`config.mk`:
```
export PLATFORM = ihp-sg13g2
export DESIGN_NAME = adc_capture_sequencer
export DESIGN_NICKNAME = d
export VERILOG_FILES = /design/src/rtl/adc_capture_sequencer.sv
export SDC_FILE = /design/constraint.sdc
export NUM_CORES = 1
export LEC_CHECK = 0
export BUFFER_PORTS_ARGS = -buffer_cell sg13g2_buf_4
export CAP_MARGIN = 15
export CORE_MARGIN = 20
export CORE_UTILIZATION = 25
export DETAILED_ROUTE_END_ITERATION = 8
export HOLD_SLACK_MARGIN = 0.1
export MAX_ROUTING_LAYER = Metal4
export PLACE_DENSITY = 0.51
export SYNTH_ARGS = -nofsm -noshare
export SYNTH_HDL_FRONTEND = slang
export SYNTH_SLANG_ARGS = --single-unit
```
`constraint.sdc`:
```
create_clock -name clk_usb -period 3.3 [get_ports clk_usb]
set_clock_uncertainty 0.2 [all_clocks]
set_input_delay 0.66 -clock clk_usb [delete_from_list [all_inputs] [get_ports clk_usb]]
set_output_delay 0.66 -clock clk_usb [all_outputs]
set_load 0.005 [all_outputs]
```
`src/rtl/adc_capture_sequencer.sv`:
```
`default_nettype none
// ============================================================================
// adc_capture_sequencer : clk_usb-domain controller for N back-to-back ADC
// captures with trigger timeout, optional forced trigger and FIFO drain wait.
// Revision: 1.0
// ============================================================================
module adc_capture_sequencer #(
   parameter int pCOUNT_W   = 16,
   parameter int pTIMEOUT_W = 32
) (
   input  logic                  clk_usb,
   input  logic                  reset,
   input  logic                  start_i,
   input  logic                  abort_i,
   input  logic [pCOUNT_W-1:0]   num_captures_i,
   input  logic [pTIMEOUT_W-1:0] timeout_i,
   input  logic                  force_on_timeout_i,
   input  logic                  drain_wait_i,
   input  logic                  armed_i,
   input  logic                  capture_go_i,
   input  logic                  fifo_empty_i,
   input  logic                  fifo_error_i,
   output logic                  cmd_arm_o,
   output logic                  trigger_now_o,
   output logic                  busy_o,
   output logic                  done_o,
   output logic                  error_o,
   output logic [pCOUNT_W-1:0]   capture_count_o,
   output logic [pCOUNT_W-1:0]   timeout_count_o
);

   localparam logic [pCOUNT_W-1:0] c_COUNT_MAX = '1;

   typedef enum logic [2:0] {
      IDLE      = 3'd0,
      ARM       = 3'd1,
      WAIT_TRIG = 3'd2,
      WAIT_DONE = 3'd3,
      DRAIN     = 3'd4,
      ERROR     = 3'd5
   } state_t;

   state_t                  r_state;
   logic [2:0]              r_armed_pipe;   // [0] meta, [1] sync, [2] delayed
   logic [2:0]              r_capgo_pipe;
   logic [pCOUNT_W-1:0]     r_num;
   logic [pTIMEOUT_W-1:0]   r_timeout;
   logic                    r_force;
   logic                    r_drain;
   logic [pTIMEOUT_W-1:0]   r_timer;        // zero means not running

   logic                    w_armed_sync;
   logic                    w_cap_rise;
   logic                    w_cap_fall;
   logic                    w_active;
   logic [pCOUNT_W-1:0]     w_capture_next;
   logic [pCOUNT_W-1:0]     w_tcount_next;

   assign w_armed_sync   = r_armed_pipe[1];
   assign w_cap_rise     = r_capgo_pipe[1] & ~r_capgo_pipe[2];
   assign w_cap_fall     = ~r_capgo_pipe[1] & r_capgo_pipe[2];
   assign w_active       = (r_state == ARM) || (r_state == WAIT_TRIG) ||
                           (r_state == WAIT_DONE) || (r_state == DRAIN);
   assign w_capture_next = (capture_count_o == c_COUNT_MAX) ? capture_count_o
                                                            : capture_count_o + pCOUNT_W'(1);
   assign w_tcount_next  = (timeout_count_o == c_COUNT_MAX) ? timeout_count_o
                                                            : timeout_count_o + pCOUNT_W'(1);

   always_ff @(posedge clk_usb) begin
      if (reset) begin
         r_state         <= IDLE;
         r_armed_pipe    <= '0;
         r_capgo_pipe    <= '0;
         r_num           <= '0;
         r_timeout       <= '0;
         r_force         <= 1'b0;
         r_drain         <= 1'b0;
         r_timer         <= '0;
         cmd_arm_o       <= 1'b0;
         trigger_now_o   <= 1'b0;
         busy_o          <= 1'b0;
         done_o          <= 1'b0;
         error_o         <= 1'b0;
         capture_count_o <= '0;
         timeout_count_o <= '0;
      end else begin
         r_armed_pipe  <= {r_armed_pipe[1:0], armed_i};
         r_capgo_pipe  <= {r_capgo_pipe[1:0], capture_go_i};
         trigger_now_o <= 1'b0;
         done_o        <= 1'b0;

         if (abort_i) begin
            r_state   <= IDLE;
            r_timer   <= '0;
            cmd_arm_o <= 1'b0;
            busy_o    <= 1'b0;
         end else if (fifo_error_i && w_active) begin
            r_state   <= ERROR;
            r_timer   <= '0;
            error_o   <= 1'b1;
            cmd_arm_o <= 1'b0;
            busy_o    <= 1'b0;
         end else begin
            case (r_state)
               IDLE: begin
                  if (start_i) begin
                     r_num           <= num_captures_i;
                     r_timeout       <= timeout_i;
                     r_force         <= force_on_timeout_i;
                     r_drain         <= drain_wait_i;
                     error_o         <= 1'b0;
                     capture_count_o <= '0;
                     timeout_count_o <= '0;
                     if (num_captures_i == '0) begin
                        done_o <= 1'b1;
                     end else begin
                        r_state   <= ARM;
                        cmd_arm_o <= 1'b1;
                        busy_o    <= 1'b1;
                     end
                  end
               end

               ARM: begin
                  if (w_armed_sync) begin
                     r_state <= WAIT_TRIG;
                     r_timer <= r_timeout;
                  end
               end

               // A capture edge beats a simultaneous expiry.
               WAIT_TRIG: begin
                  if (w_cap_rise) begin
                     r_state   <= WAIT_DONE;
                     r_timer   <= '0;
                     cmd_arm_o <= 1'b0;
                  end else if (r_timer == pTIMEOUT_W'(1)) begin
                     timeout_count_o <= w_tcount_next;
                     r_timer         <= '0;
                     if (r_force) begin
                        trigger_now_o <= 1'b1;
                     end else begin
                        r_state   <= ERROR;
                        error_o   <= 1'b1;
                        cmd_arm_o <= 1'b0;
                        busy_o    <= 1'b0;
                     end
                  end else if (r_timer != '0) begin
                     r_timer <= r_timer - pTIMEOUT_W'(1);
                  end
               end

               WAIT_DONE: begin
                  if (w_cap_fall) begin
                     capture_count_o <= w_capture_next;
                     if (w_capture_next == r_num) begin
                        r_state <= IDLE;
                        done_o  <= 1'b1;
                        busy_o  <= 1'b0;
                     end else if (r_drain) begin
                        r_state <= DRAIN;
                     end else begin
                        r_state   <= ARM;
                        cmd_arm_o <= 1'b1;
                     end
                  end
               end

               DRAIN: begin
                  if (fifo_empty_i) begin
                     r_state   <= ARM;
                     cmd_arm_o <= 1'b1;
                  end
               end

               ERROR: begin
                  r_state <= IDLE;
               end

               default: begin
                  r_state   <= IDLE;
                  cmd_arm_o <= 1'b0;
                  busy_o    <= 1'b0;
               end
            endcase
         end
      end
   end

endmodule
`default_nettype wire

```
==> run summary, run 1 <==
The total CTS buffers was 49. The analysis attributes to cell leakage a power of 2360 nW. The later pin in the worst-skew pair is clocked with a latency of 0.38 ns. At the end of routability-driven placement, the weighted congestion stood at 0.623. Main flop type after synthesis: sg13g2_dfrbpq_1. The tools report the post-route DRC violation count as 0. The min-delay analysis places its worst path in the category reg -> reg. The initial antenna violation count was 0. Of all nets on the critical path, the largest fanout is 8.

The first TritonRoute pass finished after 4 iterations. The filler cells instantiated in the layout total 3627. The iteration-0 DRC count of the detailed router is 343. The mean number of vias per cell is 5.85. The tree is rooted in a sg13g2_buf_8. The run gives 6220 sq um as the storage element area. TritonCTS built the clock tree. For the worst setup path, the data arrival time is 2.35 ns. At the pin with the least slew margin, the transition time is 0.826 ns. Critical path capture point: done_o. The run finished, with violations left.

In the post-route analysis, the smallest setup slack over all paths is 1.01 ns. The tools report the number of global-route vias before repair as 7598. The worst-case IR drop observed on VDD is 0.00343 V.

The H-tree depth reported by CTS was 5; the number of different library cells in the post-synthesis netlist was 36. The post-synthesis sequential area ratio is 45.3%. A synthesized cell averages 14.4 sq um. Tracing the worst setup path back leads to its startpoint at capture_count_o[8]. The worst setup path is of the reg -> reg kind. Prior to clock tree synthesis, the placed netlist has a worst setup slack of 0.863 ns. Of the cells placed in the final design, the portion with a size suffix greater than 1 is 12.8%.

The repair_antennas step left the layout with diodes totalling 0. In this run, synthesis produced a sequential element count of 127. The floorplan has 61 rows. The longest clock path from root to sink contains 3 buffers. Entering global routing, the biggest net connects 17 pins. The area enclosed by the die boundary is 75300 sq um. The tool flagged a number of max-cap violations equal to 0. The leftover overflow at the end of global routing is 0, and the count of final setup violators is 0. In this run the critical register-to-register path is captured at done_o. Area added between synthesis and finish: 26.8%.

The fraction of the cycle the final worst path needs works out to 69.4%. The internal reg-to-reg setup slack came out at 1.01 ns. The run gives 95 as the number of primary I/O pins. The clock transition at the register clock pins on the worst setup and hold paths after CTS was 0.03 ns; the half-perimeter wire length of the detailed placement result was 25.1 mm. Counting every instance in the synthesized netlist gives 956. Power spread over the standard cell area amounts to 262 nW/um^2.

The tools report the warning count from the yosys run as 1. After synthesis the cells add up to 13700 sq um. The clock net in this run drives a total of 127 sinks.

The worst setup path is captured at a register. The startpoint identified for the worst register-to-register timing path is capture_count_o[8]. The worst-case reg-to-reg path depth was 9.

For the max-slew violation total from the final report, the log shows 0. At the end of the flow, the number of nets in the layout was 1276. First-pass GRT wire length: 50.6 mm. The cell type with the largest total area after synthesis is sg13g2_dfrbpq_1.

The detailed router placed 7116 vias in this run. The final hold violation count is 0. STA classifies the critical path startpoint as a register. For the total wire length, the log shows 31.9 mm. Summed over all failing endpoints, the final setup total negative slack is 0 ns.

The die span in y was 274 microns; the area fraction of the dominant cell type after synthesis was 45.3%. Global routing used 7.87% of the available tracks. In this run the standard cell core region covers 53900 sq um. The horizontal die dimension is 274 microns, and the count of input and output buffers is 94. The worst path needs 2.29 ns of the cycle, external delays included. Based on the critical path, the design can be clocked at up to 437 MHz. Setup repair after global routing left no endpoint under its margin.

After detailed routing, the average wire length per cell comes to 26.2 microns. The count of antenna-violating nets left after detailed routing was 0. The critical path data required time was 3.36 ns; the worst max-slew margin expressed relative to the limit was 67.0%.

During tapcell insertion the tool placed 0 well taps. The number of max-fanout violations in the final report is 1, and the final cell count without fillers is 1217. After synthesis, the cell types taking the most area are sg13g2_dfrbpq_1 (45%), sg13g2_nand2_1 (7.9%), sg13g2_a21oi_1 (7.1%). The cell count after placement is 1161, and the starting density of the core is 25.5%. The area of combinational cells with multiple inputs was 6600 sq um; the quantity of gates resized following cts was 0. For this run, the share of the core covered by cells in the final layout is 32.3%. The final reports fail on max-fanout violations.
-- layout by cell type, fill, tap and decap left out, types with 13 or more instances in the layout --
cell type	count
sg13g2_nand2_1	149
sg13g2_dfrbpq_1	127
sg13g2_tiehi	127
sg13g2_a21oi_1	107
sg13g2_buf_4	94
sg13g2_o21ai_1	83
sg13g2_nor2_1	77
sg13g2_buf_1	77
sg13g2_a22oi_1	45
sg13g2_nand3_1	37
sg13g2_buf_8	33
sg13g2_nor3_1	30
sg13g2_inv_1	27
sg13g2_nand2b_1	21
sg13g2_nor4_1	21
sg13g2_nand4_1	18
sg13g2_nor2b_1	18
sg13g2_buf_16	16
sg13g2_a21o_1	14
sg13g2_and2_1	13
-- logic make-up (layout without fill, tap and decap cells) --
family | count (synthesis) | in the layout | synth area share, %
buf+inv | 119 | 254 | 6.63
flops | 127 | 127 | 45.3
xor+xnor | 16 | 16 | 1.69
other cells | 1 | 127 | 0.0528
simple gates | 435 | 435 | 27.9
compound gates | 255 | 255 | 18.0
mux | 3 | 3 | 0.396
-- report_power, final --
group / switching (mW) / internal [mW] / total [mW]
logic: 0.218 / 0.135 / 0.353
registers: 0.0278 / 2.15 / 2.18
clock network: 0.589 / 1.44 / 2.03
total: 0.835 / 3.72 / 4.56
-- routing by layer --
layer	track usage [%]	wire [microns]	part of all wire, %
Metal4	0.136	660	2.1
Metal3	9.47	14500	46
Metal5	-	0	0
Metal2	13.6	16700	52
-- critical path, stage by stage, from the launching register on --
cell             delay, ns
sg13g2_dfrbpq_1       0.18
sg13g2_buf_1          0.18
sg13g2_nand4_1        0.36
sg13g2_nor4_2         0.36
sg13g2_nand3_1        0.19
sg13g2_nand3b_1       0.08
sg13g2_o21ai_1        0.05
sg13g2_or4_1          0.20
sg13g2_nor3_2         0.22
sg13g2_a21o_1         0.16
-- area by class of cell --
type	count	area share, %
multi-input cells	709	37.9
flip-flops and latches	127	35.7
repair buffers	178	11.7
clock buffers	49	8.63
tie cells	127	5.29
inverters	26	0.812
clock inverters	1	0.0312
-- cells in the mapped netlist (13+ instances only) --
cell / instances
sg13g2_nand2_1: 149
sg13g2_nor2b_1: 18
sg13g2_nand2b_1: 21
sg13g2_and2_1: 13
sg13g2_nand4_1: 18
sg13g2_dfrbpq_1: 127
sg13g2_nand3_1: 37
sg13g2_inv_1: 26
sg13g2_nor3_1: 30
sg13g2_a21o_1: 14
sg13g2_a21oi_1: 107
sg13g2_nor2_1: 77
sg13g2_a22oi_1: 45
sg13g2_buf_2: 21
sg13g2_buf_1: 68
sg13g2_nor4_1: 21
sg13g2_o21ai_1: 83
-- worst min-delay path by stage --
stage | cells after the start | slack, ns | to | start
global placement | 1 | 0.06 | r_capgo_pipe[1] | r_capgo_pipe[0]
global route | 1 | 0.12 | r_capgo_pipe[2] | r_capgo_pipe[1]
CTS | 2 | 0.10 | r_timeout[12] | r_timeout[12]
floorplan | 1 | 0.05 | r_armed_pipe[1] | r_armed_pipe[0]
detailed placement | 1 | 0.06 | r_capgo_pipe[1] | r_capgo_pipe[0]
finish | 1 | 0.1 | r_capgo_pipe[2] | r_capgo_pipe[1]
-- sequential cells by signal, summed over array words and instances (netlist names) --
| name | count |
|---|---|
| r_num | 16 |
| capture_count_o | 16 |
| trigger_now_o | 1 |
| done_o | 1 |
| r_force | 1 |
| busy_o | 1 |
| r_armed_pipe | 2 |
| r_capgo_pipe | 3 |
| r_timer | 32 |
| cmd_arm_o | 1 |
| r_timeout | 32 |
| r_drain | 1 |
| timeout_count_o | 16 |
| r_state | 3 |
| error_o | 1 |
-- stage by stage --
| stage | cell area, sq um | total power [mW] | hold slack (ns) |
|---|---|---|---|
| detailed placement | 15800 | 2.55 | 0.0581 |
| global route | 17400 | 4.74 | 0.116 |
| global placement | 15800 | 2.55 | 0.0572 |
| CTS | 17400 | 4.59 | 0.102 |
| finish | 17400 | 4.56 | 0.0961 |
| floorplan | 14600 | 2.42 | 0.0464 |
-- repair_timing --
item                      4_1_cts  5_1_grt
hold endpoints to repair        4        2
setup buffers                   0        0
hold buffers                    4        2
No activity file was read; power rests on OpenSTA's default activity.
==> run 2, diff against run 1 <==
==> constraint.sdc (replaced) <==
create_clock -name clk_usb -period 2.3 [get_ports clk_usb]
set_clock_uncertainty 0.2 [all_clocks]
set_input_delay 0.46 -clock clk_usb [delete_from_list [all_inputs] [get_ports clk_usb]]
set_output_delay 0.46 -clock clk_usb [all_outputs]
set_load 0.005 [all_outputs]
==> run 2 against run 1 <==
  * The flow still finishes with violations (max-fanout violations)
  * Combinational power grew 63%
  * Worst setup slack got worse by 0.80 ns
  * Cell area grew 5.8%
  * Core utilization up 1.9 points
  * Flip-flop and latch count is the same
  * Global-route usage barely moved
  * Register-to-register slack worse by 0.80 ns
  * Non-clock buffer count up 67
  * Clock power is 43% higher
  * Critical path depth is 1 lower
  * Sequential share of layout area down 1.9 points
  * Largest cell class unchanged
==> run summary, run 2 (synthesized netlist as in run 1, its figures left out) <==
Number of global-route vias before repair: 7687. Leaving out fill and tap cells, the most frequent cells in the layout are sg13g2_nand2_1 (149), sg13g2_dfrbpq_1 (127), sg13g2_tiehi (127), sg13g2_a21oi_1 (107), sg13g2_buf_4 (96). In the routed design, unresolved DRC markers number 0. For this block, the initial DRC count from the detailed router was 353. The flow ran to the end, but the final reports show violations. The clock drives 127 sinks. Entering global routing, the biggest net connects 17 pins.

For this block, the routed nets add up to 32.4 mm of wire. The final reports fail on max-fanout violations. The number of max-fanout violations in the final report came out at 1. Measured along the x axis, the die boundary spans 274 microns.

VDD sags by at most 0.00996 V. The critical path is of the reg -> reg type. For the final routed database, the setup TNS stands at 0 ns. Once the floorplan was initialized, standard cells occupied 25.5% of the core.

Die span in y: 274 microns. The first-pass GRT wire length was 51.0 mm; the critical path data required time was 2.36 ns. The tools report the standard cell area after detailed placement as 15900 sq um. Summing all non-filler instances in the final layout gives an area of 18400 sq um. The path with the worst hold slack has its endpoint at r_timeout[8]. The count of input and output buffers is 94, and the actual transition at the worst max-transition pin is 0.435 ns. The run gives 1343 as the number of nets in the layout. After detailed routing, the average wire length per cell comes to 25.2 microns. The endpoint identified for the worst register-to-register timing path is done_o. The library cell used most frequently in the layout, excluding fill and tap cells, is sg13g2_nand2_1.

The number of tap instances is 0. The tools report the achievable frequency as 479 MHz. The final hold violation count was 0; the number of primary I/O pins was 95. Once routing completed, OpenROAD measured the worst setup slack at 0.212 ns. The repair_antennas step left the layout with diodes totalling 0. Data on the critical path arrives at its endpoint at 2.14 ns. The count of antenna-violating nets left after detailed routing is 0, and the maximum fanout encountered on the critical timing path is 8.

Summed over all layers, the global routing overflow is 0. The final core area utilization is 34.2%. In the final layout, the share of cells above drive strength 1 is 12.5%. In this run the power density over the cells is 359 nW/um^2. The die covers 75300 sq um. In this run the post-CTS setup repair buffer count came out at 0. Routability-driven placement finished with a final weighted congestion of 0.623. The Metal2 wire length was 17.5 mm. The worst setup path is launched from a register. Worst hold path stage count: 2.

The initial antenna violation count is 0. The run gives 7377 as the via total after detailed routing. The worst slack after detailed placement is 0.236 ns. The area added between synthesis and finish is 34.1%. Summed over all nets, wire length on Metal3 after detailed routing comes to 14.4 mm. The largest registers in the layout are r_timeout: 32 flops, r_timer: 32 flops.

The tools report the launch instance of the worst register-to-register path as capture_count_o[10]. After clock tree synthesis, the clock-pin slew on the worst setup and hold paths is 0.03 ns. Setup repair after global routing left no endpoint under its margin. The final total power is 6.62 mW.

TritonCTS built the clock tree. The mean number of vias per cell is 5.75. Filler cell count: 3545.

The cell count after placement is 1175. The maximum buffer depth of the clock tree is 3. The static leakage power was 2320 nW; the minimum hold slack was 0.0963 ns. Headroom to the max-slew limit came out at 82.7%.

Counting I/O delays and the setup requirement, the final critical path takes 2.09 ns. At the later pin of the worst-skew pair, clock insertion delay measures 0.37 ns. The row count came out at 61.

The max capacitance violation total is 0. For the internal reg-to-reg setup slack, the log shows 0.21 ns. The path class of the tightest hold or removal check is reg -> reg. The run gives 0 as the count of final setup violators. For the worst flop-to-flop path, the logic depth is 8.

Global routing used 7.89% of the available tracks. The final cell count without fillers was 1284. Wire segments on Metal4 add up to 454 microns in the final route. The fraction of the cycle the final worst path needs is 90.8%. For the total CTS buffers, the log shows 49. In this run the most critical hold path is launched from r_timeout[8]. The max-slew violation total from the final report was 0.

The first TritonRoute pass finished after 4 iterations. The core region is 53900 sq um. After legalization and detailed placement, the total HPWL measured 24.8 mm.

The H-tree depth reported by CTS was 5. The root buffer cell was sg13g2_buf_8. Kind of end point of the critical path: a register.
run 2: changes by cell type in the layout (fill, tap and decap cells not counted):
cell                  before  now
sg13g2_buf_4              94   96
sg13g2_buf_8              33   34
sg13g2_buf_2               1    2
sg13g2_nor2_2              3    4
sg13g2_buf_1              77   87
sg13g2_dlygate4sd3_1       6   59
sg13g2_nor2_1             77   76
run 2: how the worst max path moves through the flow:
stage	from	cells after the start	endpoint	slack, ns
3_5_place_dp	capture_count_o[10]	8	done_o	0.24
5_1_grt	capture_count_o[3]	9	done_o	0.01
2_1_floorplan	start_i	10	r_state[2]	0.43
4_1_cts	r_state[2]	9	r_timer[12]	0.21
3_3_place_gp	capture_count_o[10]	8	done_o	0.22
6_report	capture_count_o[10]	8	done_o	0.21
run 2: worst max-delay path, cell delays in order, from the launching register on:
cell and delay (ns):
sg13g2_dfrbpq_1 0.27, sg13g2_and4_1 0.27, sg13g2_nand3_1 0.26, sg13g2_or2_1 0.27, sg13g2_nand2_1 0.07, sg13g2_mux2_1 0.10, sg13g2_nand4_1 0.16, sg13g2_nor3_2 0.23
sg13g2_a21o_1 0.15
run 2: report_power, final:
part / internal [mW] / total (mW) / switching [mW]
sequential: 3.09 / 3.13 / 0.0376
clock: 2.06 / 2.91 / 0.853
combinational: 0.251 / 0.576 / 0.325
run 2: area by class of cell:
cell class / instances / area (sq um) / share of cell area, %
flip-flops and latches: 127 / 6220 / 33.8
repair buffers: 245 / 3030 / 16.4
tie cells: 127 / 922 / 5.00
multi-input cells: 709 / 6600 / 35.8
clock buffers: 49 / 1500 / 8.16
inverters: 26 / 142 / 0.768
clock inverters: 1 / 5.44 / 0.0295
run 2: timing repair:
item                       4_1_cts  5_1_grt
hold buffers                    59        0
setup endpoints to repair        0        2
gates resized for setup          0        1
hold endpoints to repair        57        0
run 2: per-layer routing:
metal | up-vias | GRT usage (%) | part of all wire (%)
Metal1 | 3956 | - | -
Metal2 | 3311 | 14.0 | 54
Metal3 | 110 | 9.32 | 44
Metal4 | 0 | 0 | 1.4
Metal5 | - | - | 0
==> run 3, diff against run 2 <==
--- a/config.mk
+++ b/config.mk
@@ -5,6 +5,7 @@
 export SDC_FILE = /design/constraint.sdc
 export NUM_CORES = 1
 export LEC_CHECK = 0
+export ABC_AREA = 1
 export BUFFER_PORTS_ARGS = -buffer_cell sg13g2_buf_4
 export CAP_MARGIN = 15
 export CORE_MARGIN = 20
==> run 3 against run 2 <==
  * The flow still finishes with violations (max-fanout violations)
  * Worst setup slack lost 0.15 ns
  * Sequential power up 12%
  * Routed wire length is 7.4% lower
  * Count of clock-buffer cells in the layout increased by 1
  * Non-clock buffer count rose by 41
  * Critical path depth is 12 higher
  * Combinational power grew to 2.7 times the previous value
  * Register-to-register slack worse by 0.15 ns
  * Via count shrank 6.7%
  * Worst hold slack gained 0.0031 ns
  * Highest routed layer unchanged
==> run summary, run 3 <==
The flow ran to the end, but the final reports show violations. The checks that failed: max-fanout violations. At the worst endpoint, the arrival time is 2.28 ns. In this run, the number of DRC markers left after iteration 0 of detailed routing was 252. The tools report the maximum buffer depth of the clock tree as 3.

The largest registers in the layout are r_timeout: 32 flops, r_timer: 32 flops. The run gives 95 as the number of primary I/O pins. In this run the core area contains 59 standard-cell rows. Max-cap violations in this run came to 0. The clock net in this run drives a total of 127 sinks.

For this block, wires on Metal2 add up to 16.2 mm. The multi-input combinational cells in the finished layout cover a total of 5700 sq um. Cell count after placement: 1189. The total CTS buffers came out at 49. Cell with the most instances after synthesis: sg13g2_inv_1. The worst setup path is launched from a register. Synthesis handed over a netlist of 902 instances. From synthesis to final layout, the design area changed by 44.3%. In this run the vertical extent of the chip is 267 microns.

The count of input and output buffers came out at 94. In the post-synthesis netlist, the biggest area contributors are sg13g2_dfrbpq_1 (48%), sg13g2_a21oi_1 (8.6%), sg13g2_o21ai_1 (7.3%). The number of global-route vias before repair was 7286. Initial antenna violation count: 0.

The design received a total of 0 well taps at floorplan. At the pin with the least slew margin, the transition time is 0.327 ns. The routed design uses 13.4 mm of Metal3 wire. The max-slew violation total from the final report came out at 0. Static timing analysis puts the maximum clock frequency at 447 MHz.

The run gives 7.64% as the total track usage. By startpoint and endpoint, the worst setup path is classified as reg -> reg. The total wire length was 30.0 mm. Along the worst path, the maximum fanout reaches 6. The half-perimeter wire length of the detailed placement result was 23.3 mm; the clock insertion delay at the later pin of the skew report was 0.38 ns. VDD sags by at most 0.00504 V.

The final core area utilization is 36.7%. The storage element area was 6230 sq um. For this run, the register share of the synthesized area comes to 48.4%. The first TritonRoute pass finished after 4 iterations. In this run the mean area of a mapped cell was 14.3 sq um. Area of the core: 50500 sq um. In this run the biggest area consumer among cell types represents 48.4% of the synthesized area. CTS built an H-tree with a depth of 5. For this configuration, the core starts out at a cell density of 25.5%. In the layout the commonest cells are sg13g2_tiehi (127), sg13g2_inv_1 (126), sg13g2_dfrbpq_1 (123), sg13g2_a21oi_1 (120), sg13g2_buf_1 (104).

The tools report the warning count from the yosys run as 1. Dividing the detail-routed wire length by the instance count gives 22.7 microns. Cells with a size suffix above 1 make up 20.0% of the layout.

Dividing total power by cell area gives a power density of 428 nW/um^2. The mapped netlist covers 12900 sq um. 0 antenna diodes ended up in the layout. Setup repair after global routing could not meet its margin everywhere. Clock-pin slew was measured on the worst setup and hold paths at 0.02 ns. Fill cells in the final layout number 3288. The via total after detailed routing was 6884; the worst max-slew margin expressed relative to the limit was 87.0%.

The number of synthesized register bits works out to 127. The number of nets in the layout was 1380; the number of different library cells in the post-synthesis netlist was 32. The kind of end point of the critical path is a register.

The commonest cells after synthesis are sg13g2_inv_1 (130), sg13g2_dfrbpq_1 (127), sg13g2_a21oi_1 (122). The path class of the tightest hold or removal check is reg -> reg. In the routed design, unresolved DRC markers number 0. Setup violations remaining at the end of the flow were counted as 0. The logs give 17 for the pin count of the biggest net entering global routing and 2110 nW for the static leakage power. The die covers 71200 sq um. The final hold violation count was 0; the number of max-fanout violations in the final report was 1. The tools report the final cell count without fillers as 1322.

Final RePlAce weighted congestion: 0.626. Leaving out fill and tap cells, the most frequent cell in the layout is sg13g2_tiehi. For the finished layout, the period the worst path requires is 2.24 ns.

From left edge to right edge, the die measures 267 microns. Main flop type after synthesis: sg13g2_dfrbpq_1. The leftover overflow at the end of global routing was 0; the mean number of vias per cell was 5.21. Root buffer cell: sg13g2_buf_8. The count of antenna-violating nets left after detailed routing was 0; the first-pass GRT wire length was 46.4 mm.

The final critical path takes up 97.3% of the cycle. After detailed routing, the Metal4 layer carries 436 microns of wire. TritonCTS built the clock tree.

The critical path data required time is 2.35 ns. The cell type with the largest total area after synthesis is sg13g2_dfrbpq_1.
run 3: changes by cell type after synthesis, moves of 13 or more:
cell and change:
sg13g2_a22oi_1 -21, sg13g2_a21oi_1 +15, sg13g2_buf_1 -29, sg13g2_a21o_1 -13, sg13g2_nand2_2 +18, sg13g2_inv_1 +104, sg13g2_nand2_1 -65, sg13g2_o21ai_1 +20
sg13g2_buf_2 -20
run 3: what timing repair did:
| item | CTS | global route |
|---|---|---|
| hold buffers | 54 | 0 |
| resized for setup | 4 | 64 |
| hold endpoints to repair | 52 | 0 |
| endpoints found under the setup margin | 43 | 92 |
| pin swaps | 3 | 25 |
| setup buffers | 10 | 18 |
run 3: kinds of logic after synthesis:
family,synth area share (%)
AND/OR/NAND/NOR,21.0
AO/OA/AOI/OAI,19.3
buffers and inverters,8.55
flip-flops,48.4
XOR/XNOR,2.71
other,0.0564
run 3: through the flow:
stage               area, sq um  setup TNS [ns]  hold WS (ns)  worst slack, ns  power, mW
floorplan                 13800         -0.0212        0.0464          -0.0212       4.36
global placement          15700               0        0.0776          0.00961       4.88
detailed placement        15700           -1.10        0.0731          -0.0835       4.89
CTS                       18200               0         0.103          0.00308       7.93
global route              18600           -1.19         0.115           -0.121       8.32
finish                    18600               0        0.0994           0.0631       7.94
run 3: worst max-delay path, stage by stage, from the launching register on:
cell	delay, ns
sg13g2_dfrbpq_2	0.18
sg13g2_nand2_2	0.07
sg13g2_nor3_2	0.11
sg13g2_nand4_1	0.17
sg13g2_nor3_2	0.13
sg13g2_nand4_1	0.12
sg13g2_buf_2	0.12
sg13g2_nor3_2	0.07
sg13g2_nand3_1	0.10
sg13g2_buf_4	0.12
sg13g2_buf_2	0.10
sg13g2_nand3_1	0.05
sg13g2_nand2_2	0.07
sg13g2_nor2_2	0.08
sg13g2_nand2_2	0.06
sg13g2_nor2_2	0.06
sg13g2_nand2_2	0.09
sg13g2_nand2_2	0.05
sg13g2_nand2_2	0.05
sg13g2_nand2b_2	0.03
sg13g2_nor2b_2	0.09
run 3: worst paths after layout:
kind | cells after the start | startpoint | slack [ns] | to
setup / recovery | 20 | capture_count_o[0] | 0.06 | busy_o
hold / removal | 2 | r_num[10] | 0.1 | r_num[10]
setup reg to reg | 20 | capture_count_o[0] | 0.06 | busy_o
hold reg to reg | 2 | r_num[10] | 0.1 | r_num[10]
run 3: final cells by class:
type | count | share of cell area [%]
Sequential cell | 127 | 33.6
Multi-Input combinational cell | 598 | 30.7
Timing Repair Buffer | 286 | 18.6
Clock buffer | 50 | 8.14
Tie cell | 127 | 4.96
Inverter | 133 | 4.02
Clock inverter | 1 | 0.0293
run 3: per-layer routing:
layer | GRT usage (%) | vias to the layer above | part of all wire, %
Metal2 | 13.4 | 2994 | 54
Metal1 | - | 3824 | -
Metal3 | 9.07 | 66 | 45
Metal4 | 0.0723 | 0 | 1.5
Metal5 | - | - | 0
run 3: where the power goes:
| group | internal [mW] | switching [mW] |
|---|---|---|
| clock network | 2.06 | 0.844 |
| logic | 0.698 | 0.849 |
| registers | 3.36 | 0.124 |
| total | 6.13 | 1.82 |
